$ cat src/rtl/stock_cmd_scheduler.sv
// rtl/stock_cmd_scheduler.sv - host command FIFO and one-at-a-time issuer for stock_weight units
module stock_cmd_scheduler #(
  parameter int NUM_STOCKS     = 4,
  parameter int IDX_W          = 2,
  parameter int FIFO_DEPTH     = 4,
  parameter int TIMEOUT_CYCLES = 16
) (
  input  logic                     clk,
  input  logic                     rst,
  input  logic                     host_valid,
  output logic                     host_ready,
  input  logic [IDX_W-1:0]         host_stock,
  input  logic [47:0]              host_data,
  output logic                     resp_valid,
  input  logic                     resp_ready,
  output logic [IDX_W-1:0]         resp_stock,
  output logic [1:0]               resp_status,
  output logic [39:0]              resp_data,
  output logic                     sw_data_valid,
  output logic [NUM_STOCKS-1:0]    sw_stock_selected,
  output logic [47:0]              sw_data,
  input  logic [NUM_STOCKS-1:0]    sw_data_ready,
  input  logic [NUM_STOCKS*40-1:0] sw_out,
  output logic                     busy
);

  localparam int PTR_W   = (FIFO_DEPTH > 1) ? $clog2(FIFO_DEPTH) : 1;
  localparam int CNT_W   = $clog2(FIFO_DEPTH + 1);
  localparam int TMO_W   = (TIMEOUT_CYCLES > 1) ? $clog2(TIMEOUT_CYCLES) : 1;
  localparam int ENTRY_W = IDX_W + 48;

  localparam logic [1:0] ST_OK        = 2'b00;
  localparam logic [1:0] ST_TIMEOUT   = 2'b01;
  localparam logic [1:0] ST_BAD_CMD   = 2'b10;
  localparam logic [1:0] ST_BAD_STOCK = 2'b11;

  typedef enum logic [1:0] {S_IDLE, S_ISSUE, S_WAIT, S_RESP} state_t;

  state_t state, state_n;

  // FIFO storage and bookkeeping
  logic [ENTRY_W-1:0] fifo_mem [FIFO_DEPTH];
  logic [PTR_W-1:0]   wr_ptr, rd_ptr;
  logic [CNT_W-1:0]   count;
  logic               fifo_empty, fifo_full, push, pop;

  logic [ENTRY_W-1:0] head;
  logic [IDX_W-1:0]   head_stock;
  logic [47:0]        head_data;
  logic [7:0]         head_cmd;
  logic               stock_ok, cmd_ok;

  // Selected unit of the in-flight command and its WAIT budget
  logic [IDX_W-1:0]   sel_idx, sel_idx_n;
  logic [TMO_W-1:0]   tmo_cnt, tmo_cnt_n;
  logic               tmo_last, sel_ready;
  logic [39:0]        unit_out [NUM_STOCKS];
  logic [39:0]        sel_out;

  logic                  resp_valid_n, sw_data_valid_n;
  logic [IDX_W-1:0]      resp_stock_n;
  logic [1:0]            resp_status_n;
  logic [39:0]           resp_data_n;
  logic [NUM_STOCKS-1:0] sw_sel_n;
  logic [47:0]           sw_data_n;

  assign fifo_empty = (count == '0);
  assign fifo_full  = (count == CNT_W'(FIFO_DEPTH));
  assign host_ready = !fifo_full;
  assign push       = host_valid && !fifo_full;
  assign pop        = (state == S_IDLE) && !fifo_empty;

  assign head       = fifo_mem[rd_ptr];
  assign head_stock = head[ENTRY_W-1:48];
  assign head_data  = head[47:0];
  assign head_cmd   = head_data[47:40];
  assign stock_ok   = (32'(head_stock) < 32'(NUM_STOCKS));
  assign cmd_ok     = (head_cmd >= 8'h0A) && (head_cmd <= 8'h0E);

  for (genvar g = 0; g < NUM_STOCKS; g++) begin : g_unit_out
    assign unit_out[g] = sw_out[g*40 +: 40];
  end

  assign sel_out   = unit_out[sel_idx];
  assign sel_ready = sw_data_ready[sel_idx];
  assign tmo_last  = (tmo_cnt == TMO_W'(TIMEOUT_CYCLES - 1));
  assign busy      = (state != S_IDLE) || !fifo_empty;

  // FIFO data array; entries are not reset, only the pointers are
  always_ff @(posedge clk) begin
    if (push) fifo_mem[wr_ptr] <= {host_stock, host_data};
  end

  // FIFO pointers and occupancy; simultaneous push and pop leave count unchanged
  always_ff @(posedge clk) begin
    if (rst) begin
      wr_ptr <= '0;
      rd_ptr <= '0;
      count  <= '0;
    end else begin
      if (push) wr_ptr <= wr_ptr + 1'b1;
      if (pop)  rd_ptr <= rd_ptr + 1'b1;
      case ({push, pop})
        2'b10:   count <= count + 1'b1;
        2'b01:   count <= count - 1'b1;
        default: count <= count;
      endcase
    end
  end

  // State register plus every registered output
  always_ff @(posedge clk) begin
    if (rst) begin
      state             <= S_IDLE;
      sel_idx           <= '0;
      tmo_cnt           <= '0;
      resp_valid        <= 1'b0;
      resp_stock        <= '0;
      resp_status       <= '0;
      resp_data         <= '0;
      sw_data_valid     <= 1'b0;
      sw_stock_selected <= '0;
      sw_data           <= '0;
    end else begin
      state             <= state_n;
      sel_idx           <= sel_idx_n;
      tmo_cnt           <= tmo_cnt_n;
      resp_valid        <= resp_valid_n;
      resp_stock        <= resp_stock_n;
      resp_status       <= resp_status_n;
      resp_data         <= resp_data_n;
      sw_data_valid     <= sw_data_valid_n;
      sw_stock_selected <= sw_sel_n;
      sw_data           <= sw_data_n;
    end
  end

  // Next-state: rejects skip the bus and go straight to RESP
  always_comb begin
    state_n = state;
    case (state)
      S_IDLE:  if (!fifo_empty) state_n = (stock_ok && cmd_ok) ? S_ISSUE : S_RESP;
      S_ISSUE: state_n = S_WAIT;
      S_WAIT:  if (sel_ready || tmo_last) state_n = S_RESP;
      S_RESP:  if (resp_ready) state_n = S_IDLE;
      default: state_n = S_IDLE;
    endcase
  end

  // Next values of the registered outputs; anything not touched holds
  always_comb begin
    resp_valid_n    = resp_valid;
    resp_stock_n    = resp_stock;
    resp_status_n   = resp_status;
    resp_data_n     = resp_data;
    sw_data_valid_n = sw_data_valid;
    sw_sel_n        = sw_stock_selected;
    sw_data_n       = sw_data;
    sel_idx_n       = sel_idx;
    tmo_cnt_n       = tmo_cnt;
    case (state)
      S_IDLE: begin
        if (!fifo_empty) begin
          if (!stock_ok) begin
            resp_valid_n  = 1'b1;
            resp_stock_n  = head_stock;
            resp_status_n = ST_BAD_STOCK;
            resp_data_n   = '0;
          end else if (!cmd_ok) begin
            resp_valid_n  = 1'b1;
            resp_stock_n  = head_stock;
            resp_status_n = ST_BAD_CMD;
            resp_data_n   = '0;
          end else begin
            sw_data_valid_n = 1'b1;
            sw_sel_n        = NUM_STOCKS'(1) << head_stock;
            sw_data_n       = head_data;
            sel_idx_n       = head_stock;
          end
        end
      end
      S_ISSUE: begin
        sw_data_valid_n = 1'b0;
        sw_sel_n        = '0;
        tmo_cnt_n       = '0;
      end
      S_WAIT: begin
        if (sel_ready) begin
          resp_valid_n  = 1'b1;
          resp_stock_n  = sel_idx;
          resp_status_n = ST_OK;
          resp_data_n   = sel_out;
        end else if (tmo_last) begin
          resp_valid_n  = 1'b1;
          resp_stock_n  = sel_idx;
          resp_status_n = ST_TIMEOUT;
          resp_data_n   = '0;
        end else begin
          tmo_cnt_n = tmo_cnt + 1'b1;
        end
      end
      S_RESP: begin
        if (resp_ready) resp_valid_n = 1'b0;
      end
      default: ;
    endcase
  end

endmodule

$ cat config.mk
export PLATFORM = asap7
export DESIGN_NAME = stock_cmd_scheduler
export DESIGN_NICKNAME = d
export VERILOG_FILES = /design/src/rtl/stock_cmd_scheduler.sv
export SDC_FILE = /design/constraint.sdc
export NUM_CORES = 1
export LEC_CHECK = 0
export ABC_AREA = 1
export BUFFER_PORTS_ARGS = -buffer_cell BUFx2_ASAP7_75t_R
export CORE_UTILIZATION = 35
export CORNER = WC
export CTS_BUF_LIST = BUFx8_ASAP7_75t_R
export CTS_CLUSTER_DIAMETER = 15
export CTS_CLUSTER_SIZE = 16
export DETAILED_ROUTE_END_ITERATION = 10
export SLEW_MARGIN = 10
export SYNTH_ARGS = -nofsm -noshare
export SYNTH_HDL_FRONTEND = slang
export SYNTH_SLANG_ARGS = --single-unit
export TNS_END_PERCENT = 10
$ cat constraint.sdc
# times in ps, capacitances in fF
create_clock -name clk -period 670 [get_ports clk]
set_input_delay 67 -clock clk [delete_from_list [all_inputs] [get_ports clk]]
set_output_delay 67 -clock clk [all_outputs]
set_load 0.5 [all_outputs]
## Yosys cells after proc, flatten, opt, wreduce, memory -nomap -nowiden

Memory sizes are Yosys's and may differ from the RTL's. A register that Yosys moved wholly into a read port is not among the register bits.
Index checks and enable logic that the tools add are counted.

- Register bits after elaboration: 113
- Memory bits (writable): 200
- Output and inout port bits: 100
- Word-level logic and storage cells: 107
- Memories kept: 1

- Add/sub/neg operators: 5
- Order comparisons: 4
- Eq/ne operators: 15
- Shifts and indexed selects: 1
- Mux-type cells: 45
- Bitwise logic cells: 2
- Reduce and logical (&&, ||, !) cells: 21

Memory list:

| name | depth | bits a word | read ports | clocked after memory_dff | wr ports | line | RTL |
|---|---|---|---|---|---|---|---|
| fifo_mem | 4 | 50 | 1 | 1 | 1 | 42 | `logic [ENTRY_W-1:0] fifo_mem [FIFO_DEPTH];` |

Operator list:

| kind | count |
|---|---|
| two-way mux 40 bit | 6 |
| binary-select mux 40 bit (select 2 bit) | 1 |
| one-hot mux 40 bit (2 select lines) | 1 |
| two-way mux 2 bit | 14 |
| two-way mux 4 bit | 4 |
| one-hot mux 4 bit (2 select lines) | 2 |
| inequality test 2 bit, second input constant | 7 |
| AND reduction 3 bit | 4 |
| two-way mux 1 bit | 10 |
| nonzero test 2 bit | 5 |
| >= comparator 8 x 4 -> 1 bit, second input constant | 1 |
| <= comparator 8 x 4 -> 1 bit, second input constant | 1 |
| one-hot mux 2 bit (2 select lines) | 2 |
| one-hot mux 2 bit (4 select lines) | 1 |
| equality test 2 bit, second input constant | 3 |
| one-hot mux 3 bit (2 select lines) | 1 |
| AND reduction 5 bit | 1 |
| adder 2 x 1 -> 2 bit, second input constant | 2 |
| adder 4 x 1 -> 4 bit, second input constant | 1 |
| equality test 2 x 1 -> 1 bit, second input constant | 2 |
| equality test 4 bit, second input constant | 1 |
| AND reduction 4 bit | 1 |
| left shift 1 x 2 -> 4 bit, first input constant | 1 |
| adder 3 x 1 -> 3 bit, second input constant | 1 |
| other kinds (16) | 20 |

## Depth between registers and ports, before layout

Gate-level depths: netlist of run 1.

- Depth in word-level cells: 6
- Mapped depth: 13
- Mapped depth without buffers: 10

## Least setup slack after synthesis of run 1

No wires, ideal clock.

- Kind: reg2reg
- Start point: register (tool-made name)
- End point: register sw_data[41]
- Arrival: 469.9 ps
- Data required time: 641.9 ps
- Slack: 172.1 ps
- Cell stages (with the launch flop): 12
- Period minus slack after synthesis: 497.9 ps
- Cells stage by stage: DFFHQNx1 BUFx6f BUFx6f OAI21x1 OAI22x1 NAND2x1 NAND2x1 NOR3x1 NAND2x2 BUFx4f AOI21x1 AND2x2

RTL lines:

| element | line | RTL |
|---|---|---|
| to (signal assigned) | 134 | `sw_data <= sw_data_n;` |
| to (decl) | 21 | `output logic [47:0] sw_data,` |

==> results of run 1 <==
routing by layer:
| metal | global-route usage, % | vias up |
|---|---|---|
| M3 | 16.8 | 892 |
| M5 | 1.73 | 2 |
| M2 | 20.9 | 8845 |
| M7 | 0 | - |
| M6 | 0 | 0 |
| M4 | 2.75 | 159 |
| M1 | - | 6626 |
worst reg2reg max path: cells and delay by family, from the launching register on:
kind	cells	stage delay, ps
and+or+nand+nor	6	223
buffers and inverters	2	148
DFF	1	123
AOI/OAI and AO/OA	2	71
power groups by stage:
| stage | sequential [mW] | clock (mW) | combinational (mW) |
|---|---|---|---|
| global placement | 0.727 | 0 | 0.648 |
| CTS | 0.711 | 0.236 | 0.664 |
| global route | 0.717 | 0.249 | 0.697 |
| detailed placement | 0.727 | 0 | 0.652 |
| floorplan | 0.718 | 0 | 0.576 |
| finish | 0.710 | 0.230 | 0.661 |
cells in the final DEF (no fill, tap or decap), types with 3 or more instances in the layout:
| cell type | n |
|---|---|
| AO21x1 | 433 |
| BUFx2 | 429 |
| DFFHQNx1 | 311 |
| NOR2x1 | 263 |
| AOI21x1 | 150 |
| INVx1 | 132 |
| NAND2x1 | 127 |
| OR3x1 | 69 |
| AND2x2 | 69 |
| OAI21x1 | 29 |
| OA21x2 | 26 |
| BUFx8 | 23 |
| OR2x2 | 18 |
| AO22x1 | 15 |
| AND3x1 | 14 |
| OAI22x1 | 6 |
| BUFx6f | 6 |
| BUFx5 | 6 |
| NAND3x1 | 4 |
| BUFx3 | 4 |
| INVx4 | 3 |
| DFFHQNx3 | 3 |
cell families (layout without fill, tap and decap cells):
group / after synthesis / in the layout / synth area share (%)
DFF: 315 / 315 / 41.1
and+or+nand+nor: 568 / 568 / 22.5
AOI/OAI and AO/OA: 663 / 663 / 29.0
buffers and inverters: 262 / 608 / 7.44
cells in the mapped netlist:
| cell type | count | share of area [%] |
|---|---|---|
| AO21x1 | 433 | 17 |
| OAI21x1 | 29 | 1.5 |
| BUFx6f | 9 | 0.59 |
| NOR2x1 | 263 | 10 |
| BUFx3 | 12 | 0.47 |
| AOI21x1 | 150 | 7.8 |
| OA211x2 | 2 | 0.10 |
| INVx1 | 126 | 2.5 |
| AND2x2 | 69 | 2.7 |
| AO22x1 | 15 | 0.88 |
| AOI221x1 | 1 | 0.091 |
| DFFHQNx1 | 315 | 41 |
| AND3x1 | 14 | 0.55 |
| OR3x1 | 69 | 2.7 |
| OR2x2 | 18 | 0.70 |
| OAI22x1 | 6 | 0.39 |
| OA21x2 | 26 | 1.2 |
| AND5x1 | 1 | 0.052 |
| NOR3x1 | 2 | 0.14 |
| NAND2x2 | 1 | 0.065 |
| INVx2 | 1 | 0.026 |
| BUFx2 | 107 | 3.5 |
| OA22x2 | 1 | 0.065 |
| BUFx12f | 1 | 0.12 |
| NAND3x1 | 4 | 0.29 |
| NAND2x1 | 127 | 5.0 |
| BUFx4f | 4 | 0.21 |
| INVx4 | 2 | 0.078 |
worst paths after layout:
check              endpoint  slack, ps  cells past startpoint
max reg2reg     sw_data[34]         78                     10
min reg2reg  resp_status[1]         78                      1
min           resp_data[30]          8                      4
max             sw_data[34]         78                     10
state kept, by name, summed over array words and instances (netlist names), 3 cells and up, named ones only:
signal             cells
count                  3
fifo_mem             200
resp_data             40
sw_data               48
sw_stock_selected      4
tmo_cnt                4
metrics by stage:
stage	power, mW	area [um^2]	utilization, %
after detailed placement	1.38	246	38.8
after floorplan	1.29	224	-
final	1.60	258	40.7
after CTS	1.61	257	40.6
after global placement	1.37	246	38.8
after global routing	1.66	258	40.7
what timing repair did:
action                                  in CTS  in global routing
hold buffers                                96                  2
endpoints found under the hold margin      228                  2
endpoints found under the setup margin       0                  0
final cells by class:
cell class,count,area (um^2)
Inverter,129,5.82
Tap cell,233,6.79
Fill cell,3183,375
Clock inverter,9,0.437
Timing Repair Buffer,447,33.8
Clock buffer,23,4.02
Multi-Input combinational cell,1231,115
Sequential cell,315,92.0
==> results.toml, run 1 <==
[placed_design]
dp_slack_ps = 73.7
port-buffer-count = 317
routabilityCongestion = 0.576
dp.cells = 2255
place_hpwl_um = 3730

[synth]
syn-instance-count = 1808
netlist-cell-type-count = 28
syn_nets = 2026
avgSynthCellArea_um2 = 0.124
synth_seq_area_share_pct = 41.1
synth_seq_cells = 315
netlist_area_um2 = 224
yosys_warnings = 1

[worst_setup_path]
cp_cell_sequence = "INVx5, NOR2x1, OAI22x1, NAND2x1, NAND2x1, NOR3x1, NAND2x2, BUFx3, NAND2x1, AOI21x1"
critical_path_class = "reg2reg"
crit_top_cell = "NAND2x1"
crit_buf_inv = 2
cpPeakStageDelay_ps = 123
cp_slowest_cell = "DFFHQNx3"
crit_family = "simple AND/OR/NAND/NOR gates"
start_kind = "flip-flop"
arrival_ps = 686
path_max_fanout = 41
critPathCaptureType = "flip-flop"
crit_required_ps = 764

[clock_network]
root_buffer = "BUFx8"
cts_tree = "built"
cts.reportedPaths.clkPinSlew_ps = 31
cts_buffers = 23
ctsResizeCount = 0
clk_path_buf_depth = 3
cts.sinks = 315
clkLatencyLatePin_ps = 122
htreeDepth = 1
postCtsSetupRepairBufs = 0

[final_layout]
fin_cells = 2387
syn_to_final_growth_pct = 15.4
diodes = 0
drive_above_1_share_pct = 27.7
final_nets = 2365

[pwr]
combinationalPowerShare_pct = 41.3
peakVddDrop_mv = 3.41
seqPwrFrac_pct = 44.4
p_leak_nw = 3070
internal-power_mw = 1.04
p_per_area_mw_per_mm2 = 6210
switching_power_uw = 554
switching_share_pct = 34.6
power_frac_clock_pct = 14.3

[floorplanning]
ios = 318
rows = 93
die_h_um = 27.3
fp.dieW_um = 27.3
core_area_um2 = 633
start_util_pct = 35.3
dieArea_um2 = 744

[flow_run]
cap_violations = 0

[timing]
fin_crit_ps = 592
max_freq_mhz = 1690
finalSetupViolations = 0
fin_hold_ws_ps = 7.97
slew_violations = 0
setup-tns-final_ps = 0
tightestPinTransition_ps = 263
finalCritPeriodShare_pct = 88.4
hold_violations = 0
fin_skew_ps = 8.39
slew_headroom_pct = 17.7
setup_slack_ps = 77.8
rsz0062_at_grt = "false"

[drt]
wl_m4_um = 674
dr_wl_m3_um = 2460
ant_nets = 0
firstDrtPassIters = 4
routedWlPerCell_um = 2.31
via_per_inst = 6.92
vias = 16500
routed_wl_um = 5510
drcViolationCount = 0
drtIter0Drc = 405
m2Wirelength_um = 2220

[outcome]
status = "finished, final reports clean"

[global_route]
grt_pass1_wl_um = 8310
grt_usage_pct = 8.64
grt_pass1_vias = 15200
grt.overflow.total = 0
grt_max_degree = 87

[hold_path]
min_path_type = "in2reg"
min_from = "sw_out[70]"
Power figures use the tool's default switching activity.
==> inputs of run 2 (changes only) <==
--- a/config.mk
+++ b/config.mk
@@ -13,6 +13,7 @@
 export CTS_CLUSTER_DIAMETER = 15
 export CTS_CLUSTER_SIZE = 16
 export DETAILED_ROUTE_END_ITERATION = 10
+export RECOVER_POWER = 50
 export SLEW_MARGIN = 10
 export SYNTH_ARGS = -nofsm -noshare
 export SYNTH_HDL_FRONTEND = slang
==> results.toml, run 2 (synthesis gave the netlist of run 1 again) <==
[worst_setup_path]
cpPeakStageDelay_ps = 123
start_kind = "flip-flop"
cp_cell_sequence = "INVx5, NOR2x1, OAI22x1, NAND2x1, NAND2x1, NOR3x1, NAND2x2, BUFx3, NAND2x1, AOI21x1"
arrival_ps = 687
critPathCaptureType = "flip-flop"
r2r_end = "sw_data[34]"
cp_slowest_cell = "DFFHQNx3"
crit_top_cell = "NAND2x1"
reg2regPathDepth = 10
crit_required_ps = 764
critical_path_class = "reg2reg"
crit_buf_inv = 2
r2r_slack_ps = 77
path_max_fanout = 41
crit_family = "simple AND/OR/NAND/NOR gates"

[global_route]
grt.overflow.total = 0
grt_usage_pct = 8.64
grt_max_degree = 87
grt_pass1_wl_um = 8310
grt_pass1_vias = 15200

[timing]
hold_violations = 0
slew_headroom_pct = -9.41
tightestPinTransition_ps = 350
fin_crit_ps = 593
slew_violations = 67
setup-tns-final_ps = 0
max_freq_mhz = 1690
fin_skew_ps = 8.64
finalSetupViolations = 0
rsz0062_at_grt = "false"
finalCritPeriodShare_pct = 88.5

[clock_network]
ctsResizeCount = 0
clkLatencyLatePin_ps = 122
cts.sinks = 315
root_buffer = "BUFx8"
cts_tree = "built"
htreeDepth = 1
cts.reportedPaths.clkPinSlew_ps = 31
cts_buffers = 23
clk_path_buf_depth = 3

[hold_path]
hold-path-endpoint = "resp_data[30]"
min_path_type = "in2reg"
holdPathStages = 4
min_from = "sw_out[70]"

[final_layout]
drive_above_1_share_pct = 27.7
largest_reg_flops = 200
final_nets = 2365
reg.largest.list = "fifo_mem: 200 flops, sw_data: 48 flops, resp_data: 40 flops"
mostFrequentLayoutCells = "AO21x1 (433), BUFx2 (430), DFFHQNx1 (311), NOR2x1 (263), AOI21x1 (150)"
syn_to_final_growth_pct = 15.3
design_area_um2 = 258
layout_commonest_cell = "AO21x1"
largest-register = "fifo_mem"
diodes = 0

[pwr]
peakVddDrop_mv = 3.27
internal-power_mw = 1.04
power_frac_clock_pct = 14.3
seqPwrFrac_pct = 44.4
combinationalPowerShare_pct = 41.3
p_per_area_mw_per_mm2 = 6210
switching_power_uw = 554
switching_share_pct = 34.6
p_leak_nw = 3060

[drt]
drtIter0Drc = 410
dr_wl_m3_um = 2460
firstDrtPassIters = 4
m2Wirelength_um = 2220
ant_nets = 0
drcViolationCount = 0
wl_m4_um = 675
via_per_inst = 6.92
vias = 16500
routed_wl_um = 5510
routedWlPerCell_um = 2.31

[floorplanning]
start_util_pct = 35.3
core_area_um2 = 633
die_h_um = 27.3
ios = 318
fp.dieW_um = 27.3
rows = 93
dieArea_um2 = 744

[placed_design]
routabilityCongestion = 0.576
place_hpwl_um = 3730
port-buffer-count = 317
dpl_cell_area_um2 = 246

[outcome]
failed_checks = "slew limit"
status = "finished with violations"

[flow_run]
cap_violations = 0
-- run 2: cell count changes in the layout (fill, tap and decap cells not counted) --
cell	delta
BUFx3	+1
BUFx5	-1
BUFx2	+1
BUFx6f	-1
-- run 2: cell type report --
cell class / count / area (um^2)
inverter: 129 / 5.82
fill: 3182 / 375
clock buffer: 23 / 4.02
clock inverter: 9 / 0.437
multi-input combinational: 1231 / 115
sequential: 315 / 92.0
tap: 233 / 6.79
timing repair buffer: 447 / 33.7
-- run 2: stage by stage --
stage	hold WS (ps)	instances	power [mW]	setup WS (ps)	utilization [%]
2_1_floorplan	75.6	1808	1.29	172	-
3_3_place_gp	78.7	2255	1.37	84.6	38.8
3_5_place_dp	79.3	2255	1.38	73.7	38.8
4_1_cts	0.547	2383	1.61	71.7	40.6
5_1_grt	0.158	2387	1.66	49.0	40.7
6_report	7.97	2387	1.60	76.9	40.7
-- run 2: metal layers --
metal | up-vias | part of all wire (%) | track usage (%)
M1 | 6626 | - | -
M3 | 898 | 45 | 16.8
M7 | - | 0 | 0
M5 | 2 | 2.8 | 1.73
M4 | 159 | 12 | 2.75
M6 | 0 | 0 | 0
M2 | 8832 | 40 | 20.9
-- run 2: timing repair --
item,in CTS,in global routing
setup buffers,0,0
hold buffers,96,2
endpoints found under the hold margin,228,2
-- run 2: worst min-delay path: stages --
cell	delay (ps)
BUFx2	26
AOI21x1	16
OR3x1	26
AOI21x1	15
-- run 2: worst max path at each step --
stage / startpoint / end / slack [ps] / cells after the start
5_1_grt: flip-flop / sw_data[5] / 49 / 10
3_5_place_dp: flip-flop / sw_data[45] / 74 / 9
6_report: flip-flop / sw_data[34] / 77 / 10
2_1_floorplan: flip-flop / sw_data[41] / 172 / 11
3_3_place_gp: flip-flop / sw_data[47] / 85 / 9
4_1_cts: flip-flop / sw_data[45] / 72 / 9
-- run 2: power by group through the flow --
| stage | logic (mW) | registers (mW) | clock network (mW) |
|---|---|---|---|
| finish | 0.661 | 0.710 | 0.230 |
| global route | 0.697 | 0.717 | 0.249 |
| CTS | 0.664 | 0.711 | 0.236 |
| detailed placement | 0.652 | 0.727 | 0 |
| global placement | 0.648 | 0.727 | 0 |
| floorplan | 0.576 | 0.718 | 0 |
==> inputs of run 3 (changes only) <==
--- a/config.mk
+++ b/config.mk
@@ -5,8 +5,8 @@
 export SDC_FILE = /design/constraint.sdc
 export NUM_CORES = 1
 export LEC_CHECK = 0
-export ABC_AREA = 1
 export BUFFER_PORTS_ARGS = -buffer_cell BUFx2_ASAP7_75t_R
+export CORE_MARGIN = 1.5
 export CORE_UTILIZATION = 35
 export CORNER = WC
 export CTS_BUF_LIST = BUFx8_ASAP7_75t_R
==> results.toml, run 3 <==
[floorplanning]
core_area_um2 = 652
start_util_pct = 35.6
dieArea_um2 = 826
ios = 318
rows = 94
die_h_um = 28.7
fp.dieW_um = 28.7

[worst_setup_path]
cp-startpoint = "count[1]"
critical_path_class = "reg2reg"
arrival_ps = 749
crit_buf_inv = 1
crit_required_ps = 782
path_max_fanout = 60
critPathCaptureType = "flip-flop"
cp_slowest_cell = "BUFx2"
cp_cell_sequence = "NAND2x1, OR2x2, AND2x2, AND3x1, BUFx2, NOR2x1, AO21x1"
start_kind = "flip-flop"
crit_family = "simple AND/OR/NAND/NOR gates"
r2r-start = "count[1]"
cpPeakStageDelay_ps = 180

[drt]
drcViolationCount = 0
ant_nets = 0
routedWlPerCell_um = 2.49
drtIter0Drc = 277
firstDrtPassIters = 4
via_per_inst = 7.12
vias = 16700
routed_wl_um = 5850

[final_layout]
final_core_utilization_pct = 39.9
drive_above_1_share_pct = 38.6
diodes = 0
syn_to_final_growth_pct = 12.3
mostFrequentLayoutCells = "BUFx2 (391), AO21x1 (365), DFFHQNx1 (312), NOR2x1 (210), INVx1 (155)"
fillCellCount = 3179
design_area_um2 = 261
layout_commonest_cell = "BUFx2"
final_nets = 2324
reg.largest.list = "fifo_mem: 200 flops, sw_data: 48 flops, resp_data: 40 flops"
largest_reg_flops = 200
largest-register = "fifo_mem"

[timing]
setup-tns-final_ps = 0
slew_headroom_pct = -47.6
fin_crit_ps = 637
tightestPinTransition_ps = 472
fin_skew_ps = 7.40
fin_hold_ws_ps = 7.47
hold_violations = 0
rsz0062_at_grt = "false"
max_freq_mhz = 1570
slew_violations = 368
finalCritPeriodShare_pct = 95.1
finalSetupViolations = 0

[synth]
netlist_area_um2 = 232
synth_seq_area_share_pct = 39.6
netlist-cell-type-count = 33
ys.flop_type = "DFFHQNx1"
netlist.area_leader.share_pct = 39.6
async_flop_share_pct = 0
avgSynthCellArea_um2 = 0.126
synthTopCellsByCount = "AO21x1 (365), DFFHQNx1 (315), NOR2x1 (210)"
syn_nets = 2057
synth.most_common_cell = "AO21x1"
synth_seq_cells = 315
syn-instance-count = 1839
netlist_top_cells_area = "DFFHQNx1 (40%), AO21x1 (14%), NOR2x1 (7.9%)"
synth_top_area_cell = "DFFHQNx1"
yosys_warnings = 1

[pwr]
switching_power_uw = 526
power_frac_clock_pct = 14.2
total_power_mw = 1.62
combinationalPowerShare_pct = 40.3
seqPwrFrac_pct = 45.5
p_leak_nw = 3040
peakVddDrop_mv = 2.54
switching_share_pct = 32.5
p_per_area_mw_per_mm2 = 6220
internal-power_mw = 1.09

[clock_network]
clkLatencyLatePin_ps = 122
htreeDepth = 1
cts.reportedPaths.clkPinSlew_ps = 31
clk_path_buf_depth = 3
cts_tree = "built"
cts_buffers = 23
postCtsSetupRepairBufs = 0
root_buffer = "BUFx8"
cts.sinks = 315

[global_route]
grt_pass1_vias = 15400
grt_max_degree = 104
grt.overflow.total = 0
grt_pass1_wl_um = 8820
grt_usage_pct = 8.17

[hold_path]
min_from = "host_data[6]"
min_path_type = "in2reg"

[placed_design]
port-buffer-count = 317
dpl_cell_area_um2 = 253
place_hpwl_um = 4050
routabilityCongestion = 0.554

[flow_run]
cap_violations = 0

[outcome]
failed_checks = "slew limit"
status = "finished with violations"
run 3: cell types whose count changed after synthesis, sizes merged, moves of 46 or more:
| cell | before | now |
|---|---|---|
| NAND2 | 128 | 45 |
| AO21 | 433 | 365 |
| AOI211 | 0 | 46 |
| NOR2 | 263 | 210 |
| OR2 | 18 | 71 |
| AND2 | 69 | 147 |
| AOI21 | 150 | 9 |
| AND4 | 0 | 46 |
| OA211 | 2 | 65 |
run 3: logic make-up (layout without fill, tap and decap cells):
group	after synthesis	after routing	share of synthesized area, %
AO/OA/AOI/OAI	609	609	28.7
XOR/XNOR	5	5	0.346
AND/OR/NAND/NOR	598	598	23.0
buffers and inverters	312	587	8.35
flip-flops	315	315	39.6
run 3: tightest hold or removal path: stages:
cell and delay, ps:
BUFx2 23, BUFx2 31, AO21x1 32
run 3: path summary, 6_finish.rpt:
| kind | to | slack, ps | cells past startpoint |
|---|---|---|---|
| max | fifo_mem[1][13] | 33 | 7 |
| min | fifo_mem[3][6] | 7 | 3 |
| max reg2reg | fifo_mem[1][13] | 33 | 7 |
| min reg2reg | tmo_cnt[3] | 78 | 1 |
run 3: repair_timing:
| item | 4_1_cts | 5_1_grt |
|---|---|---|
| hold buffers | 51 | 0 |
| hold endpoints to repair | 203 | 0 |
| resized for setup | 0 | 0 |
run 3: layer usage:
| metal | track usage, % | vias to the layer above | wire, um |
|---|---|---|---|
| M1 | - | 6716 | - |
| M2 | 20.8 | 8986 | 2540 |
| M3 | 14.9 | 918 | 2480 |
| M4 | 3.00 | 119 | 679 |
| M5 | 1.42 | 2 | 156 |
| M6 | 0 | 0 | 0 |
| M7 | 0 | - | 0 |
run 3: area by class of cell:
type	instances	area, um^2	share of cell area [%]
clock buffer	23	4.02	1.54
tap	236	6.88	2.64
inverter	153	6.82	2.62
multi-input combinational	1212	121	46.3
clock inverter	10	0.510	0.196
timing repair buffer	401	29.6	11.4
sequential	315	91.9	35.3
run 3: through the flow:
stage | worst slack (ps) | cells
finish | 33.1 | 2350
global route | 10.9 | 2350
CTS | 45.6 | 2350
detailed placement | 51.6 | 2266
global placement | 60.9 | 2266
floorplan | 173 | 1839
run 3: power by group through the flow:
| stage | registers, mW | logic (mW) | clock network, mW |
|---|---|---|---|
| after CTS | 0.738 | 0.656 | 0.237 |
| after global placement | 0.753 | 0.644 | 0 |
| final | 0.737 | 0.653 | 0.231 |
| after global routing | 0.745 | 0.690 | 0.249 |
| after detailed placement | 0.754 | 0.648 | 0 |
| after floorplan | 0.739 | 0.576 | 0 |
